<file path="config.mk">
export PLATFORM = asap7
export DESIGN_NAME = snake_mover
export DESIGN_NICKNAME = d
export VERILOG_FILES = /design/src/rtl/snake_mover.sv
export SDC_FILE = /design/constraint.sdc
export NUM_CORES = 1
export LEC_CHECK = 0
export ABC_CLOCK_PERIOD_IN_PS = 240
export BUFFER_PORTS_ARGS = -buffer_cell BUFx2_ASAP7_75t_R
export CAP_MARGIN = 20
export CORE_MARGIN = 2
export CORE_UTILIZATION = 57
export CORNER = BC
export DETAILED_ROUTE_END_ITERATION = 10
export PLACE_DENSITY = 0.86
export SYNTH_ARGS = -nofsm -noshare
export SYNTH_HDL_FRONTEND = slang
export SYNTH_SLANG_ARGS = --single-unit
</file>
<file path="constraint.sdc">
# times in ps, capacitances in fF
create_clock -name clk -period 240 [get_ports clk]
set_input_delay 48 -clock clk [delete_from_list [all_inputs] [get_ports clk]]
set_output_delay 48 -clock clk [all_outputs]
set_load 0.5 [all_outputs]
</file>
<file path="src/rtl/snake_mover.sv">
// Movement/collision engine for the snake game: one move per en rising edge,
// with wall/self collision, food growth and a combinational body read port.
`timescale 1ns/1ps
module snake_mover #(
    parameter int unsigned GRID_W  = 32,
    parameter int unsigned GRID_H  = 24,
    parameter int unsigned MAX_LEN = 16,
    parameter int unsigned CW      = 5
) (
    input  logic                       clk,
    input  logic                       rst_n,
    input  logic                       clear,
    input  logic                       en,
    input  logic [1:0]                 dir,
    input  logic [CW-1:0]              food_x,
    input  logic [CW-1:0]              food_y,
    input  logic                       food_valid,
    output logic                       done,
    output logic                       dead,
    output logic                       ate,
    output logic [7:0]                 score,
    output logic [$clog2(MAX_LEN):0]   length,
    output logic [CW-1:0]              head_x,
    output logic [CW-1:0]              head_y,
    input  logic [$clog2(MAX_LEN)-1:0] rd_idx,
    output logic [CW-1:0]              rd_x,
    output logic [CW-1:0]              rd_y,
    output logic                       rd_valid
);
    localparam int unsigned IW = $clog2(MAX_LEN);
    localparam int unsigned LW = IW + 1;

    localparam logic [1:0] DIR_UP    = 2'b00;
    localparam logic [1:0] DIR_DOWN  = 2'b01;
    localparam logic [1:0] DIR_LEFT  = 2'b10;
    localparam logic [1:0] DIR_RIGHT = 2'b11;

    typedef enum logic [2:0] {
        S_IDLE,
        S_CALC,
        S_SCAN,
        S_COMMIT,
        S_DONE
    } state_t;

    state_t        state;
    logic [1:0]    cur_dir;
    logic [CW-1:0] seg_x [MAX_LEN];
    logic [CW-1:0] seg_y [MAX_LEN];
    logic [CW-1:0] nh_x;
    logic [CW-1:0] nh_y;
    logic [LW-1:0] scan_i;
    logic          eat;
    logic          hit;
    logic          en_d;

    logic [1:0]    eff_dir;
    logic [CW-1:0] calc_x;
    logic [CW-1:0] calc_y;
    logic          wall;
    logic          scan_last;
    logic          scan_hit;

    // Reversal is ignored: the pair differs only in bit 0 within an axis.
    always_comb begin
        eff_dir = ((dir[1] == cur_dir[1]) && (dir[0] != cur_dir[0])) ? cur_dir : dir;
        calc_x  = seg_x[0];
        calc_y  = seg_y[0];
        wall    = 1'b0;
        case (eff_dir)
            DIR_UP: begin
                if (seg_y[0] == '0) wall = 1'b1;
                else                calc_y = seg_y[0] - CW'(1);
            end
            DIR_DOWN: begin
                if (seg_y[0] == CW'(GRID_H - 1)) wall = 1'b1;
                else                             calc_y = seg_y[0] + CW'(1);
            end
            DIR_LEFT: begin
                if (seg_x[0] == '0) wall = 1'b1;
                else                calc_x = seg_x[0] - CW'(1);
            end
            default: begin
                if (seg_x[0] == CW'(GRID_W - 1)) wall = 1'b1;
                else                             calc_x = seg_x[0] + CW'(1);
            end
        endcase
        // The tail cell vacates on a non-growing move, so it cannot collide.
        scan_last = (scan_i == length - LW'(1));
        scan_hit  = (seg_x[scan_i[IW-1:0]] == nh_x) && (seg_y[scan_i[IW-1:0]] == nh_y)
                    && (eat || !scan_last);
    end

    always_ff @(posedge clk or negedge rst_n) begin
        if (!rst_n) begin
            state   <= S_IDLE;
            cur_dir <= DIR_RIGHT;
            length  <= LW'(3);
            score   <= 8'd0;
            dead    <= 1'b0;
            done    <= 1'b0;
            ate     <= 1'b0;
            en_d    <= 1'b0;
            nh_x    <= '0;
            nh_y    <= '0;
            scan_i  <= '0;
            eat     <= 1'b0;
            hit     <= 1'b0;
            for (int k = 0; k < int'(MAX_LEN); k++) begin
                seg_x[k] <= (k < 3) ? CW'(int'(GRID_W / 2) - k) : '0;
                seg_y[k] <= (k < 3) ? CW'(GRID_H / 2) : '0;
            end
        end else if (clear) begin
            state   <= S_IDLE;
            cur_dir <= DIR_RIGHT;
            length  <= LW'(3);
            score   <= 8'd0;
            dead    <= 1'b0;
            done    <= 1'b0;
            ate     <= 1'b0;
            en_d    <= 1'b0;
            nh_x    <= '0;
            nh_y    <= '0;
            scan_i  <= '0;
            eat     <= 1'b0;
            hit     <= 1'b0;
            for (int k = 0; k < int'(MAX_LEN); k++) begin
                seg_x[k] <= (k < 3) ? CW'(int'(GRID_W / 2) - k) : '0;
                seg_y[k] <= (k < 3) ? CW'(GRID_H / 2) : '0;
            end
        end else begin
            en_d <= en;
            done <= 1'b0;
            ate  <= 1'b0;
            case (state)
                S_IDLE: begin
                    if (en && !en_d && !dead) state <= S_CALC;
                end
                S_CALC: begin
                    cur_dir <= eff_dir;
                    nh_x    <= calc_x;
                    nh_y    <= calc_y;
                    eat     <= food_valid && (calc_x == food_x) && (calc_y == food_y);
                    hit     <= 1'b0;
                    scan_i  <= '0;
                    if (wall) begin
                        dead  <= 1'b1;
                        done  <= 1'b1;
                        state <= S_DONE;
                    end else begin
                        state <= S_SCAN;
                    end
                end
                S_SCAN: begin
                    if (scan_hit) hit <= 1'b1;
                    if (scan_last) state <= S_COMMIT;
                    else           scan_i <= scan_i + LW'(1);
                end
                S_COMMIT: begin
                    done  <= 1'b1;
                    state <= S_DONE;
                    if (hit) begin
                        dead <= 1'b1;
                    end else begin
                        // Shifting the full array keeps the old tail at index length for growth.
                        for (int k = int'(MAX_LEN) - 1; k > 0; k--) begin
                            seg_x[k] <= seg_x[k-1];
                            seg_y[k] <= seg_y[k-1];
                        end
                        seg_x[0] <= nh_x;
                        seg_y[0] <= nh_y;
                        if (eat) begin
                            ate <= 1'b1;
                            if (length < LW'(MAX_LEN)) length <= length + LW'(1);
                            if (score != 8'hFF)        score  <= score + 8'd1;
                        end
                    end
                end
                S_DONE: begin
                    state <= S_IDLE;
                end
                default: begin
                    state <= S_IDLE;
                end
            endcase
        end
    end

    assign head_x   = seg_x[0];
    assign head_y   = seg_y[0];
    assign rd_x     = seg_x[rd_idx];
    assign rd_y     = seg_y[rd_idx];
    assign rd_valid = ({1'b0, rd_idx} < length);

endmodule

</file>
Word level (Yosys, flattened, before mapping)
Index checks and enable logic that the tools add are counted.
W data, S select, Z words.
Word-level totals
  bits in registers: 199
  output and inout port bits: 37
Operators by class
  $add $sub $neg: 8
  order comparisons: 4
  equal/unequal tests: 22
  muxes and demuxes: 71
  bitwise gates (word level): 2
  reduce and logical (&&, ||, !) cells: 30
Operator list (count)
  $mux W80: 6
  $mux W5: 23
  $bmux W5 S4: 4
  $mux W8: 5
  $pmux W5 S2: 3
  $eq A5 B5 Y1: 5
  $add A5 B1 Y5 const B: 4
  $mux W1: 18
  $ne A3 B3 Y1 const B: 6
  $sub A5 B1 Y5 const B: 3
  $mux W3: 4
  $pmux W3 S4: 1
  $eq A5 B5 Y1 const B: 2
  $ge A5 B5 Y1 const B: 2
  $logic_not A5 Y1: 2
  $not A4 Y5: 2
  $reduce_bool A2 Y1: 5
  $add A8 B1 Y8 const B: 1
  $ne A8 B8 Y1 const B: 1
  $reduce_and A2 Y1: 4
  $reduce_and A4 Y1: 2
  $logic_and A1 B1 Y1: 7
  $eq A3 B2 Y1 const B: 2
  $mux W2: 3
  other kinds (17): 22

Logic depth before layout (Yosys ltp)
Gate-level depths: netlist of the first run.
  depth in word-level cells: 11
  gate-level depth with buffers: 11
  gate-level depth less buffers: 8

Least setup slack after synthesis of the first run
Ideal clock, no wire load.
  kind: register -> register
  start: register scan_i[1]
  end: register hit
  setup time: 14.7 ps
  arrival: 244.6 ps
  required time: 225.3 ps
  path slack: -19.3 ps
  cell stages (with the launch flop): 11
  path buffers: 2
  period minus slack after synthesis: 259.3 ps
  cells stage by stage: DFFASRHQNx1 -> BUFx2 -> BUFx2 -> NOR2x1 -> AO21x1 -> AO21x1 -> OA211x2 -> AO21x1 -> XOR2x2 -> AND5x1 -> AO31x2
On the way
  word-level cells in the longest chain between the ends: 9
  elaborated cells between the ends (all ways): 16
Ends and longest elaborated chain
  start, declared: RTL line 52  | logic [LW-1:0] scan_i;
  start signal, assigned: RTL line 157  | else scan_i <= scan_i + LW'(1);
  $not A4 Y5 (not written as such): RTL line 90  | scan_hit = (seg_x[scan_i[IW-1:0]] == nh_x) && (seg_y[scan_i[IW-1:0]] == nh_y)
  $bmux W5 S4: RTL line 90
  $mux W5 (not written as such) (2 in series): RTL line 90
  $eq A5 B5 Y1: RTL line 90
  $logic_and A1 B1 Y1: RTL line 90
  $logic_and A1 B1 Y1 (*): RTL line 91  | && (eat || !scan_last);
  $ne A3 B3 Y1 (no source line) (*)
  $reduce_and A2 Y1 (no source line) (*)
  end signal, assigned: RTL line 108  | hit <= 1'b0;
  end signal, assigned: RTL line 126  | hit <= 1'b0;
  end signal, assigned: RTL line 144  | hit <= 1'b0;
  end, declared: RTL line 54  | logic hit;
Mark *: on every way between the ends. The rest lies on a longest branch, timed or not. The select of a mux whose other input is x is not followed.
A chain may end at the register's enable or synchronous reset.

Worst setup path in the final report of the first run
  start: register seg_x, in the netlist head_x[2]
  end: output rd_x[2]
On the way
  word-level cells in the longest chain between the ends: 3
Ends and longest elaborated chain
  start, declared: RTL line 48  | logic [CW-1:0] seg_x [MAX_LEN];
  start signal, assigned by index: RTL line 110  | seg_x[k] <= (k < 3) ? CW'(int'(GRID_W / 2) - k) : '0;
  start signal, assigned by index: RTL line 128  | seg_x[k] <= (k < 3) ? CW'(int'(GRID_W / 2) - k) : '0;
  start signal, assigned by index: RTL line 167  | seg_x[k] <= seg_x[k-1];
  $bmux W5 S4: RTL line 191  | assign rd_x = seg_x[rd_idx];
  $mux W5 (not written as such) (2 in series): RTL line 191
  end, declared: RTL line 26  | output logic [CW-1:0] rd_x,
Every way passes these cells. The select of a mux whose other input is x is not followed.

==> key figures, run 1 <==
Logic synthesis
  • Cells after Synth: approximately 1300
  • Avg Cell Area, Syn: 0.138 um2
  • Area contributors post-synth: DFFASRHQNx1 41%, OA211x2 9.6%, NAND2x1 7.2%
  • Share of the synthesized area in the top cell type: between 40% and 50%
  • Netlist cell types: 40
  • Sequential share of the synthesized area: 40.6%
  • Synth area leader: DFFASRHQNx1
  • Synth Flop Type: DFFASRHQNx1
  • Seq cells post-synth: 199
  • Fraction of registers with async set or reset after synthesis: between 90% and 100%
  • Synth warn: 1
  • Post-synth design cell area: 186 um2

STA
  • Final hold vios: 0
  • Actual slew at the worst max-slew pin: ~90 ps
  • RSZ-0062 raised after global routing: true
  • Setup Skew: approximately 4.8 ps
  • Final min period: 279 ps
  • Fin. max-slew vios: 0
  • Final period utilization: 116%
  • Relative slew slack: 72.1%
  • Final setup TNS: -466 ps
  • # setup viols final: 19
  • Fmax: 3580 MHz
  • Slack of the critical path: -39.3 ps

Critical path
  • Req. time, crit path: 192 ps
  • CP max-delay cell: DFFASRHQNx1
  • FF-to-FF Start: scan_i[0]$_DFFE_PN0P_
  • R2r worst-path depth: 11
  • Critical Path Sink: rd_x[2]
  • Worst Path Max Fanout: 5
  • Worst r2r dst: hit$_DFFE_PN0P_
  • Slowest stage delay, CP: 45 ps
  • Crit path cell chain: BUFx3, INVx2, OA211x2, OR3x1, OA21x2, AO21x1, BUFx3
  • Most used cell, CP: BUFx3
  • CP arrival: 231 ps
  • Critical path depth in cells: 7
  • CP startpoint kind: register
  • Worst path bufs/invs: 3
  • Top cell family by delay on the critical path: compound AO/OA/AOI/OAI gates
  • Worst setup path class: reg -> out
  • Crit. Startpoint: head_x[2]$_DFFE_PN0P_
  • R2r setup slk: -29 ps
  • CP endpoint kind: output port

Clock tree
  • Root Buffer: BUFx4
  • Clock insertion delay at the later pin of the skew report: 66 ps
  • Clock transition at the registers of the reported paths: 14 ps
  • CTS max path bufs: 2
  • Num Clock Sinks: approximately 200
  • TritonCTS buffer count: 17
  • CTS H-tree depth: 4
  • TritonCTS clock tree: done

Die
  • Starting Density: 58.0%
  • # IOs: 58
  • Core area: 320 um2
  • Die Span Y: ~22 um
  • DIE AREA: 486 um2
  • Width of the chip: 22.1 um
  • Row count: between 60 and 70

Finish
  • FF/Latch Area: 75.4 um2
  • Ant. Diodes: 0
  • Area of the multi-input gates: ~94 um2
  • Final Util: 70.8%
  • Layout area overhead: 22.1%
  • Nets: 1794
  • Fillers: 1296
  • Layout cell share with drive strength beyond 1: 35.2%
  • Layout Cells excl Fill: ~1900

Detailed routing
  • Initial DRC count: 536
  • Via Count: ~15000
  • M3 Wirelength: 2.57 mm
  • Wl on M2: 1.31 mm
  • Via density: 8.05
  • Remaining DRCs: 0
  • TritonRoute pass-1 iters: 5
  • WL/cell: ~2.5 um
  • Total length of routed wires: between 4 and 5 mm
  • Routed length on M4: slightly below 800 um
  • ANT nets after route: 0

Global routing
  • Largest net degree at the start of global routing: 61
  • Overflow after GRT: 0
  • First-pass GRT wire length: 7.37 mm
  • GRT Total Usage: 11.7%
  • Vias in the first global route: approximately 14000

Power
  • Max rail drop VDD: 5.68 mV
  • Leak Pwr: 142 nW
  • PD cells: 10700 nW/um2

Place
  • RePlAce Congestion: approximately 0.62
  • Post-detail-place hpwl: 3.32 mm
  • Cells after DPL: 1798
  • IO Port Bufs: between 50 and 60

Min path
  • Min-Delay Path Class: in -> reg

Status
  • Failing checks: negative setup slack
  • Status: finished, violations left

Job
  • Max Cap Violations: 0
==> sequential cells by signal (all words and copies together) (netlist names) <==
signal / count
ate: 1
done: 1
length: 5
eat: 1
scan_i: 5
score: 8
dead: 1
cur_dir: 2
nh_x: 5
head_x: 5
en_d: 1
nh_y: 5
seg_y: 75
seg_x: 75
hit: 1
state: 3
head_y: 5
==> how the worst min path moves through the flow <==
| stage | to | cells past startpoint | start |
|---|---|---|---|
| 2_1_floorplan | cur_dir[0]$_DFFE_PN1P_ | 0 | rst_n |
| 3_3_place_gp | seg_y[66]$_DFFE_PN0P_ | 1 | seg_y[71]$_DFFE_PN0P_ |
| 3_5_place_dp | seg_y[50]$_DFFE_PN0P_ | 1 | seg_y[55]$_DFFE_PN0P_ |
| 4_1_cts | en_d$_DFF_PN0_ | 3 | en |
| 5_1_grt | seg_x[14]$_DFFE_PN0P_ | 2 | rst_n |
| 6_report | en_d$_DFF_PN0_ | 3 | en |
==> cell usage after synthesis, types with 3 or more instances <==
master	n
DFFASRHQNx1	199
BUFx6f	6
OA211x2	153
OR5x1	3
AND2x2	22
OAI22x1	82
BUFx3	11
AOI21x1	7
OR3x1	58
AND3x1	23
AO32x1	6
AO21x1	113
MAJx2	3
OAI21x1	10
AOI22x1	16
INVx1	152
AND5x1	6
AND4x1	8
AO22x1	69
NOR2x1	53
XNOR2x2	13
OR4x1	9
NAND2x1	152
BUFx2	113
XOR2x2	13
OA21x2	25
OR2x2	8
==> tightest hold or removal path, cell delays in order <==
cell and delay [ps]:
BUFx2 11, BUFx2 13, AND2x2 13
==> layout make-up <==
| class | instances | area share (%) |
|---|---|---|
| repair buffers | 339 | 14.5 |
| clock inverters | 12 | 0.688 |
| well taps | 132 | 1.70 |
| multi-input cells | 865 | 41.4 |
| inverters | 152 | 3.04 |
| flip-flops and latches | 199 | 33.3 |
| tie cells | 199 | 3.84 |
| clock buffers | 19 | 1.59 |
==> metal layers <==
| layer | GRT usage [%] | part of all wire [%] | vias to the layer above |
|---|---|---|---|
| M7 | 0 | 0 | - |
| M1 | - | - | 5398 |
| M2 | 25.7 | 27 | 8258 |
| M3 | 26.0 | 54 | 1596 |
| M5 | 2.37 | 2.8 | 2 |
| M4 | 2.66 | 16 | 169 |
| M6 | 0 | 0.042 | 0 |
==> power breakdown <==
group          switching (mW)  leakage (nW)  internal, mW  total [mW]
Combinational           0.389           117         0.343       0.732
Clock                   0.496          4.28         0.452       0.948
Sequential             0.0190          20.4         0.738       0.757
Total                   0.903           142          1.53        2.44
==> through the flow <==
step / area [um2] / hold WS [ps] / power (mW) / setup WS [ps]
floorplan: 195 / 22.2 / 1.28 / -9.37
global placement: 212 / 37.9 / 1.44 / -29.0
CTS: 224 / 5.06 / 2.41 / -39.6
detailed placement: 212 / 38.3 / 1.45 / -29.8
global route: 227 / 4.17 / 2.49 / -44.8
finish: 227 / 7.80 / 2.44 / -39.3
==> layout by cell type (no fill, tap or decap), types with 53 or more instances in the layout <==
master	instances
BUFx3	232
OA211x2	153
DFFASRHQNx1	199
NAND2x1	151
AO21x1	112
BUFx6f	53
INVx1	143
OR3x1	58
AO22x1	69
TIEHIx1	199
OAI22x1	82
==> logic make-up after synthesis <==
logic type	Yosys count	synth area share, %
xor gates and xnor gates	29	2.53
buffers and inverters	283	9.06
and+or+nand+nor	343	16.4
adders and majority gates	3	0.212
other	1	0.0235
DFF	199	40.6
AOI/OAI and AO/OA	490	31.2
==> what timing repair did <==
item | CTS | global route
pin swaps | 41 | 31
gates cloned | 4 | 0
resized for setup | 57 | 8
hold endpoints to repair | 21 | 0
setup endpoints to repair | 19 | 20
setup buffers | 65 | 28
hold buffers | 2 | 0
Note: power is estimated with default switching activity, not from simulation.
==> inputs of run 2 (changes only) <==
--- a/config.mk
+++ b/config.mk
@@ -12,6 +12,7 @@
 export CORE_UTILIZATION = 57
 export CORNER = BC
 export DETAILED_ROUTE_END_ITERATION = 10
+export MAX_ROUTING_LAYER = M5
 export PLACE_DENSITY = 0.86
 export SYNTH_ARGS = -nofsm -noshare
 export SYNTH_HDL_FRONTEND = slang
==> key figures, run 2 (synthesis results as in run 1) <==
Status
  • Status: finished, violations left
  • Failing checks: negative setup slack

Critical path
  • CP arrival: 236 ps (+5 ps)
  • Worst setup path class: reg -> out
  • FF-to-FF Start: scan_i[0]$_DFFE_PN0P_
  • R2r worst-path depth: 11 (unchanged)
  • Crit. Startpoint: seg_x[32]$_DFFE_PN0P_
  • Worst r2r dst: hit$_DFFE_PN0P_
  • CP endpoint kind: output port
  • R2r setup slk: -31 ps (-2 ps)
  • CP startpoint kind: register
  • Req. time, crit path: 192 ps (about the same)
  • Worst Path Max Fanout: 2 (-3)

Power
  • Final Power: 2.55 mW (+4.4%)
  • PD cells: 11100 nW/um2 (+2.9%)
  • Leak Pwr: 147 nW (+3.9%)
  • Max rail drop VDD: 6.08 mV (+6.9%)

Place
  • Placement Setup Slack: -29.8 ps (+0.0338 ps)
  • Post-Place Cell Area: 211 um2 (-0.18%)
  • Post-detail-place hpwl: 3.30 mm (-0.60%)
  • RePlAce Congestion: 0.695 (+13%)
  • IO Port Bufs: 57 (unchanged)

STA
  • Actual slew at the worst max-slew pin: 118 ps (+29.0 ps)
  • # setup viols final: 21 (+2)
  • Relative slew slack: 63.1% (-9.1 points)
  • Setup Skew: 4.98 ps (+0.160 ps)
  • Slack of the critical path: -44.4 ps (-5.04 ps)
  • Fmax: 3520 MHz (-1.8%)
  • Final period utilization: 118% (+2.1 points)
  • Final min period: 284 ps (+5.04 ps)
  • RSZ-0062 raised after global routing: true
  • Hold_ws: 5.82 ps (-1.97 ps)
  • Final hold vios: 0 (unchanged)
  • Fin. max-slew vios: 0 (unchanged)
  • Final setup TNS: -554 ps (-87.2 ps)

Detailed routing
  • WL/cell: 2.58 um (+3.0%)
  • ANT nets after route: 0 (unchanged)
  • Via density: 8.21 (+2.1%)
  • Wl on M2: 1.41 mm (+7.5%)
  • Total length of routed wires: 4.97 mm (+3.7%)
  • Via Count: 15800 (+2.7%)
  • TritonRoute pass-1 iters: 4 (-1)
  • M3 Wirelength: 2.65 mm (+3.0%)
  • Routed length on M4: 773 um (+0.13%)
  • Initial DRC count: 489 (-8.8%)
  • Remaining DRCs: 0 (unchanged)

Clock tree
  • Root Buffer: BUFx4
  • TritonCTS buffer count: 17 (unchanged)
  • Clock insertion delay at the later pin of the skew report: 67 ps (about the same)
  • Clock transition at the registers of the reported paths: 15 ps (about the same)
  • CTS H-tree depth: 4 (unchanged)
  • Num Clock Sinks: 199 (unchanged)
  • CTS max path bufs: 2 (unchanged)
  • TritonCTS clock tree: done

Job
  • Max Cap Violations: 0 (unchanged)

Global routing
  • Vias in the first global route: 13500 (-1.1%)
  • First-pass GRT wire length: 7.30 mm (-0.87%)
  • Largest net degree at the start of global routing: 63 (+3.3%)
  • GRT Total Usage: 15.1% (+3.4 points)
  • Overflow after GRT: 0 (unchanged)

Die
  • DIE AREA: 486 um2 (unchanged)
  • Core area: 320 um2 (unchanged)
  • Row count: 66 (unchanged)
  • Starting Density: 58.0% (unchanged)
  • Width of the chip: 22.1 um (unchanged)
  • Die Span Y: 22.1 um (unchanged)
  • # IOs: 58 (unchanged)

Finish
  • Layout area overhead: 23.8%
  • Most frequent cells in the layout: 234 x BUFx3, 199 x DFFASRHQNx1, 199 x TIEHIx1
  • Ant. Diodes: 0 (unchanged)
  • Nets: 1807 (+0.72%)
  • Biggest registers after layout: seg_x: 75 flops, seg_y: 75 flops, score: 8 flops
  • Commonest non-fill, non-tap cell in the layout: BUFx3
  • Post-route cell area: 230 um2 (+1.4%)
  • Layout cell share with drive strength beyond 1: 35.8% (+0.58 points)

Min path
  • Min-Delay Path Class: in -> reg
  • WHS Endpoint: en_d$_DFF_PN0_
  • Hold Path Origin: en
  • Hold depth: 3 (unchanged)
==> run 2: cell types whose count changed in the layout (fill, tap and decap cells not counted), sizes merged <==
| cell | before | now |
|---|---|---|
| BUF | 358 | 371 |
| CKINVDC | 2 | 5 |
| INV | 162 | 159 |
==> run 2: cell type report <==
type | instances | area, um2
fillers | 1279 | 90.3
clock buffers | 19 | 3.83
clock inverters | 12 | 2.29
flip-flops and latches | 199 | 75.4
multi-input cells | 865 | 94.1
inverters | 152 | 6.91
repair buffers | 352 | 35.0
tie cells | 199 | 8.70
well taps | 132 | 3.85
==> run 2: worst max path at each step <==
stage	to	slack [ps]	cells past startpoint
4_1_cts	rd_x[2]	-42	7
6_report	rd_x[2]	-44	7
3_5_place_dp	scan_i[1]$_DFFE_PN0P_	-30	9
2_1_floorplan	eat$_DFFE_PN0P_	-9	10
5_1_grt	rd_x[2]	-51	7
3_3_place_gp	hit$_DFFE_PN0P_	-27	10
==> run 2: worst max-delay path, stage by stage, from the launching register on <==
cell,delay [ps]
DFFASRHQNx1,45
BUFx3,17
NAND2x1,6
OA211x2,26
OR3x1,20
OA211x2,25
AO21x1,17
BUFx3,13
==> run 2: routing by layer <==
layer	part of all wire [%]	vias up	global-route usage, %
M1	-	5424	-
M2	28	8637	25.8
M3	53	1651	25.6
M4	16	134	2.27
M5	2.8	0	2.47
M6	0	0	-
M7	0	-	-
==> run 2: stage by stage <==
stage / util [%] / std cells
final: 71.8 / 1930
after detailed placement: 66.0 / 1791
after CTS: 70.0 / 1885
after global placement: 66.0 / 1791
after floorplan: - / 1546
after global routing: 71.8 / 1930
==> run 2: where the power goes <==
group | total [mW] | switching [mW] | internal (mW) | leakage (nW)
sequential | 0.757 | 0.0195 | 0.738 | 20.4
clock | 1.01 | 0.520 | 0.490 | 4.66
combinational | 0.779 | 0.402 | 0.376 | 122
==> run 2: timing repair <==
item,CTS,global route
hold buffers,2,1
pin swaps,33,52
gates cloned,2,3
setup buffers,66,45
gates resized for setup,45,34
endpoints found under the hold margin,18,7
setup endpoints to repair,19,25
==> inputs of run 3 (changes only) <==
--- a/config.mk
+++ b/config.mk
@@ -8,6 +8,7 @@
 export ABC_CLOCK_PERIOD_IN_PS = 240
 export BUFFER_PORTS_ARGS = -buffer_cell BUFx2_ASAP7_75t_R
 export CAP_MARGIN = 20
+export CORE_ASPECT_RATIO = 1.5
 export CORE_MARGIN = 2
 export CORE_UTILIZATION = 57
 export CORNER = BC
==> key figures, run 3 (synthesis results as in run 1) <==
Detailed routing
  • Via density: 8.06 (-1.9%)
  • TritonRoute pass-1 iters: 5 (+1)
  • Total length of routed wires: 5.07 mm (+2.1%)
  • WL/cell: 2.59 um (+0.56%)
  • Via Count: 15800 (-0.40%)
  • Remaining DRCs: 0 (unchanged)
  • ANT nets after route: 0 (unchanged)
  • Initial DRC count: 466 (-4.7%)

Die
  • Width of the chip: 18.7 um (-15%)
  • # IOs: 58 (unchanged)
  • Core area: 321 um2 (+0.25%)
  • Row count: 81 (+23%)
  • Die Span Y: 26.1 um (+18%)
  • DIE AREA: 489 um2 (+0.62%)
  • Starting Density: 57.9% (-0.14 points)

Power
  • Internal Power: 1.93 mW (+20%)
  • Reg power frac: 26.3% (-3.4 points)
  • Clock power share: 46.4% (+6.7 points)
  • Gate power share: 27.3% (-3.3 points)
  • Sw frac: 33.3% (-3.7 points)
  • PD cells: 12500 nW/um2 (+13%)
  • Switch Pwr: 962 uW (+2.1%)
  • Max rail drop VDD: 8.24 mV (+36%)
  • Final Power: 2.89 mW (+13%)
  • Leak Pwr: 147 nW (-0.18%)

Clock tree
  • Num Clock Sinks: 199 (unchanged)
  • Clock insertion delay at the later pin of the skew report: 62 ps (-5 ps)
  • TritonCTS buffer count: 17 (unchanged)
  • CTS H-tree depth: 4 (unchanged)
  • Root Buffer: BUFx8
  • CTS max path bufs: 2 (unchanged)
  • TritonCTS clock tree: done
  • Clock transition at the registers of the reported paths: 13 ps (about the same)

Job
  • Max Cap Violations: 0 (unchanged)

Critical path
  • Crit path cell chain: BUFx6f, BUFx12f, BUFx12f, NAND2x1, OA211x2, OA21x2, AO21x1, AO21x1, XOR2x2, AND4x1, AO31x2
  • R2r setup slk: -37 ps (-6 ps)
  • CP max-delay cell: DFFASRHQNx1
  • CP startpoint kind: register
  • Slowest stage delay, CP: 43 ps (-3 ps)
  • FF-to-FF Start: scan_i[1]$_DFFE_PN0P_
  • CP endpoint kind: register
  • Worst setup path class: reg -> reg
  • CP arrival: 321 ps (+85 ps)
  • Worst Path Max Fanout: 6 (+4)
  • Req. time, crit path: 284 ps (+92 ps)
  • Worst r2r dst: hit$_DFFE_PN0P_
  • R2r worst-path depth: 11 (unchanged)

Finish
  • Biggest registers after layout: seg_x: 75 flops, seg_y: 75 flops, score: 8 flops
  • Ant. Diodes: 0 (unchanged)
  • Fillers: 1229 (-3.9%)
  • Final Util: 72.1% (+0.24 points)
  • Layout cell share with drive strength beyond 1: 35.9% (+0.13 points)
  • Post-route cell area: 231 um2 (+0.58%)
  • FF/Latch Area: 75.4 um2 (unchanged)
  • Commonest non-fill, non-tap cell in the layout: BUFx3
  • Nets: 1805 (-0.11%)
  • Most frequent cells in the layout: 237 x BUFx3, 199 x DFFASRHQNx1, 199 x TIEHIx1
  • Layout area overhead: 24.5%
  • Area of the multi-input gates: 94.0 um2 (-0.11%)

STA
  • Setup Skew: 5.98 ps (+0.998 ps)
  • Final period utilization: 115% (-3.0 points)
  • Slack of the critical path: -37.1 ps (+7.24 ps)
  • Relative slew slack: 66.8% (+3.7 points)
  • Final min period: 277 ps (-7.24 ps)
  • Final setup TNS: -493 ps (+60.7 ps)
  • Fin. max-slew vios: 0 (unchanged)
  • RSZ-0062 raised after global routing: true
  • # setup viols final: 22 (+4.8%)
  • Final hold vios: 0 (unchanged)
  • Actual slew at the worst max-slew pin: 106 ps (-11.8 ps)
  • Fmax: 3610 MHz (+2.6%)

Global routing
  • GRT Total Usage: 15.6% (+0.48 points)
  • Largest net degree at the start of global routing: 53 (-16%)
  • First-pass GRT wire length: 7.48 mm (+2.4%)
  • Vias in the first global route: 13700 (+0.89%)
  • Overflow after GRT: 0 (unchanged)

Place
  • Post-detail-place hpwl: 3.41 mm (+3.2%)
  • RePlAce Congestion: 0.648 (-6.8%)
  • IO Port Bufs: 57 (unchanged)
  • Post-Place Cell Area: 214 um2 (+1.2%)

Status
  • Status: finished, violations left
  • Failing checks: negative setup slack

Min path
  • Min-Delay Path Class: in -> async
==> run 3: how the worst max path moves through the flow <==
stage | startpoint | endpoint | slack, ps | cells after the start
5_1_grt | head_x[3]$_DFFE_PN0P_ | rd_x[3] | -42 | 8
4_1_cts | seg_y[34]$_DFFE_PN0P_ | rd_y[4] | -39 | 7
2_1_floorplan | cur_dir[1]$_DFFE_PN1P_ | eat$_DFFE_PN0P_ | -9 | 10
3_5_place_dp | scan_i[1]$_DFFE_PN0P_ | hit$_DFFE_PN0P_ | -29 | 10
6_report | scan_i[1]$_DFFE_PN0P_ | hit$_DFFE_PN0P_ | -37 | 11
3_3_place_gp | scan_i[0]$_DFFE_PN0P_ | hit$_DFFE_PN0P_ | -28 | 9
==> run 3: metal layers <==
| layer | up-vias | GRT usage (%) | share of wire [%] | routed length, um |
|---|---|---|---|---|
| M1 | 5421 | - | - | - |
| M2 | 8624 | 24.8 | 28 | 1420 |
| M3 | 1610 | 27.1 | 55 | 2790 |
| M4 | 128 | 2.90 | 14 | 692 |
| M5 | 0 | 2.98 | 3.3 | 169 |
| M6 | 0 | - | 0 | 0 |
| M7 | - | - | 0 | 0 |
==> run 3: what timing repair did <==
action	in CTS	in global routing
cloned	6	0
hold buffers	2	0
pin swaps	44	36
setup buffers	54	37
hold endpoints to repair	21	0
gates resized for setup	53	13
endpoints found under the setup margin	20	24
==> run 3: through the flow <==
step	setup WS [ps]	cells	hold WS, ps
floorplan	-9.37	1546	22.2
global placement	-28.3	1837	38.1
detailed placement	-29.3	1837	38.3
CTS	-39.0	1930	5.76
global route	-42.0	1959	7.44
finish	-37.1	1959	7.38
==> run 3: area by class of cell <==
cell class / count / share of cell area [%]
tap: 162 / 2.04
clock inverter: 7 / 0.283
tie: 199 / 3.76
timing repair buffer: 350 / 14.8
sequential: 199 / 32.6
inverter: 152 / 2.98
clock buffer: 25 / 2.89
multi-input combinational: 865 / 40.6
==> run 3: power by group through the flow <==
stage	logic [mW]	registers, mW	clock network, mW
detailed placement	0.686	0.777	0
CTS	0.764	0.759	1.34
floorplan	0.503	0.773	0
global placement	0.679	0.777	0
global route	0.806	0.759	1.38
finish	0.788	0.759	1.34
==> run 3: worst max-delay path: cells and delay by family, from the launching register on <==
family                    cells  cell delay, ps
xor gates and xnor gates      1              24
buffers and inverters         3              52
and+or+nand+nor               2              33
DFF                           1              43
AOI/OAI and AO/OA             5              97
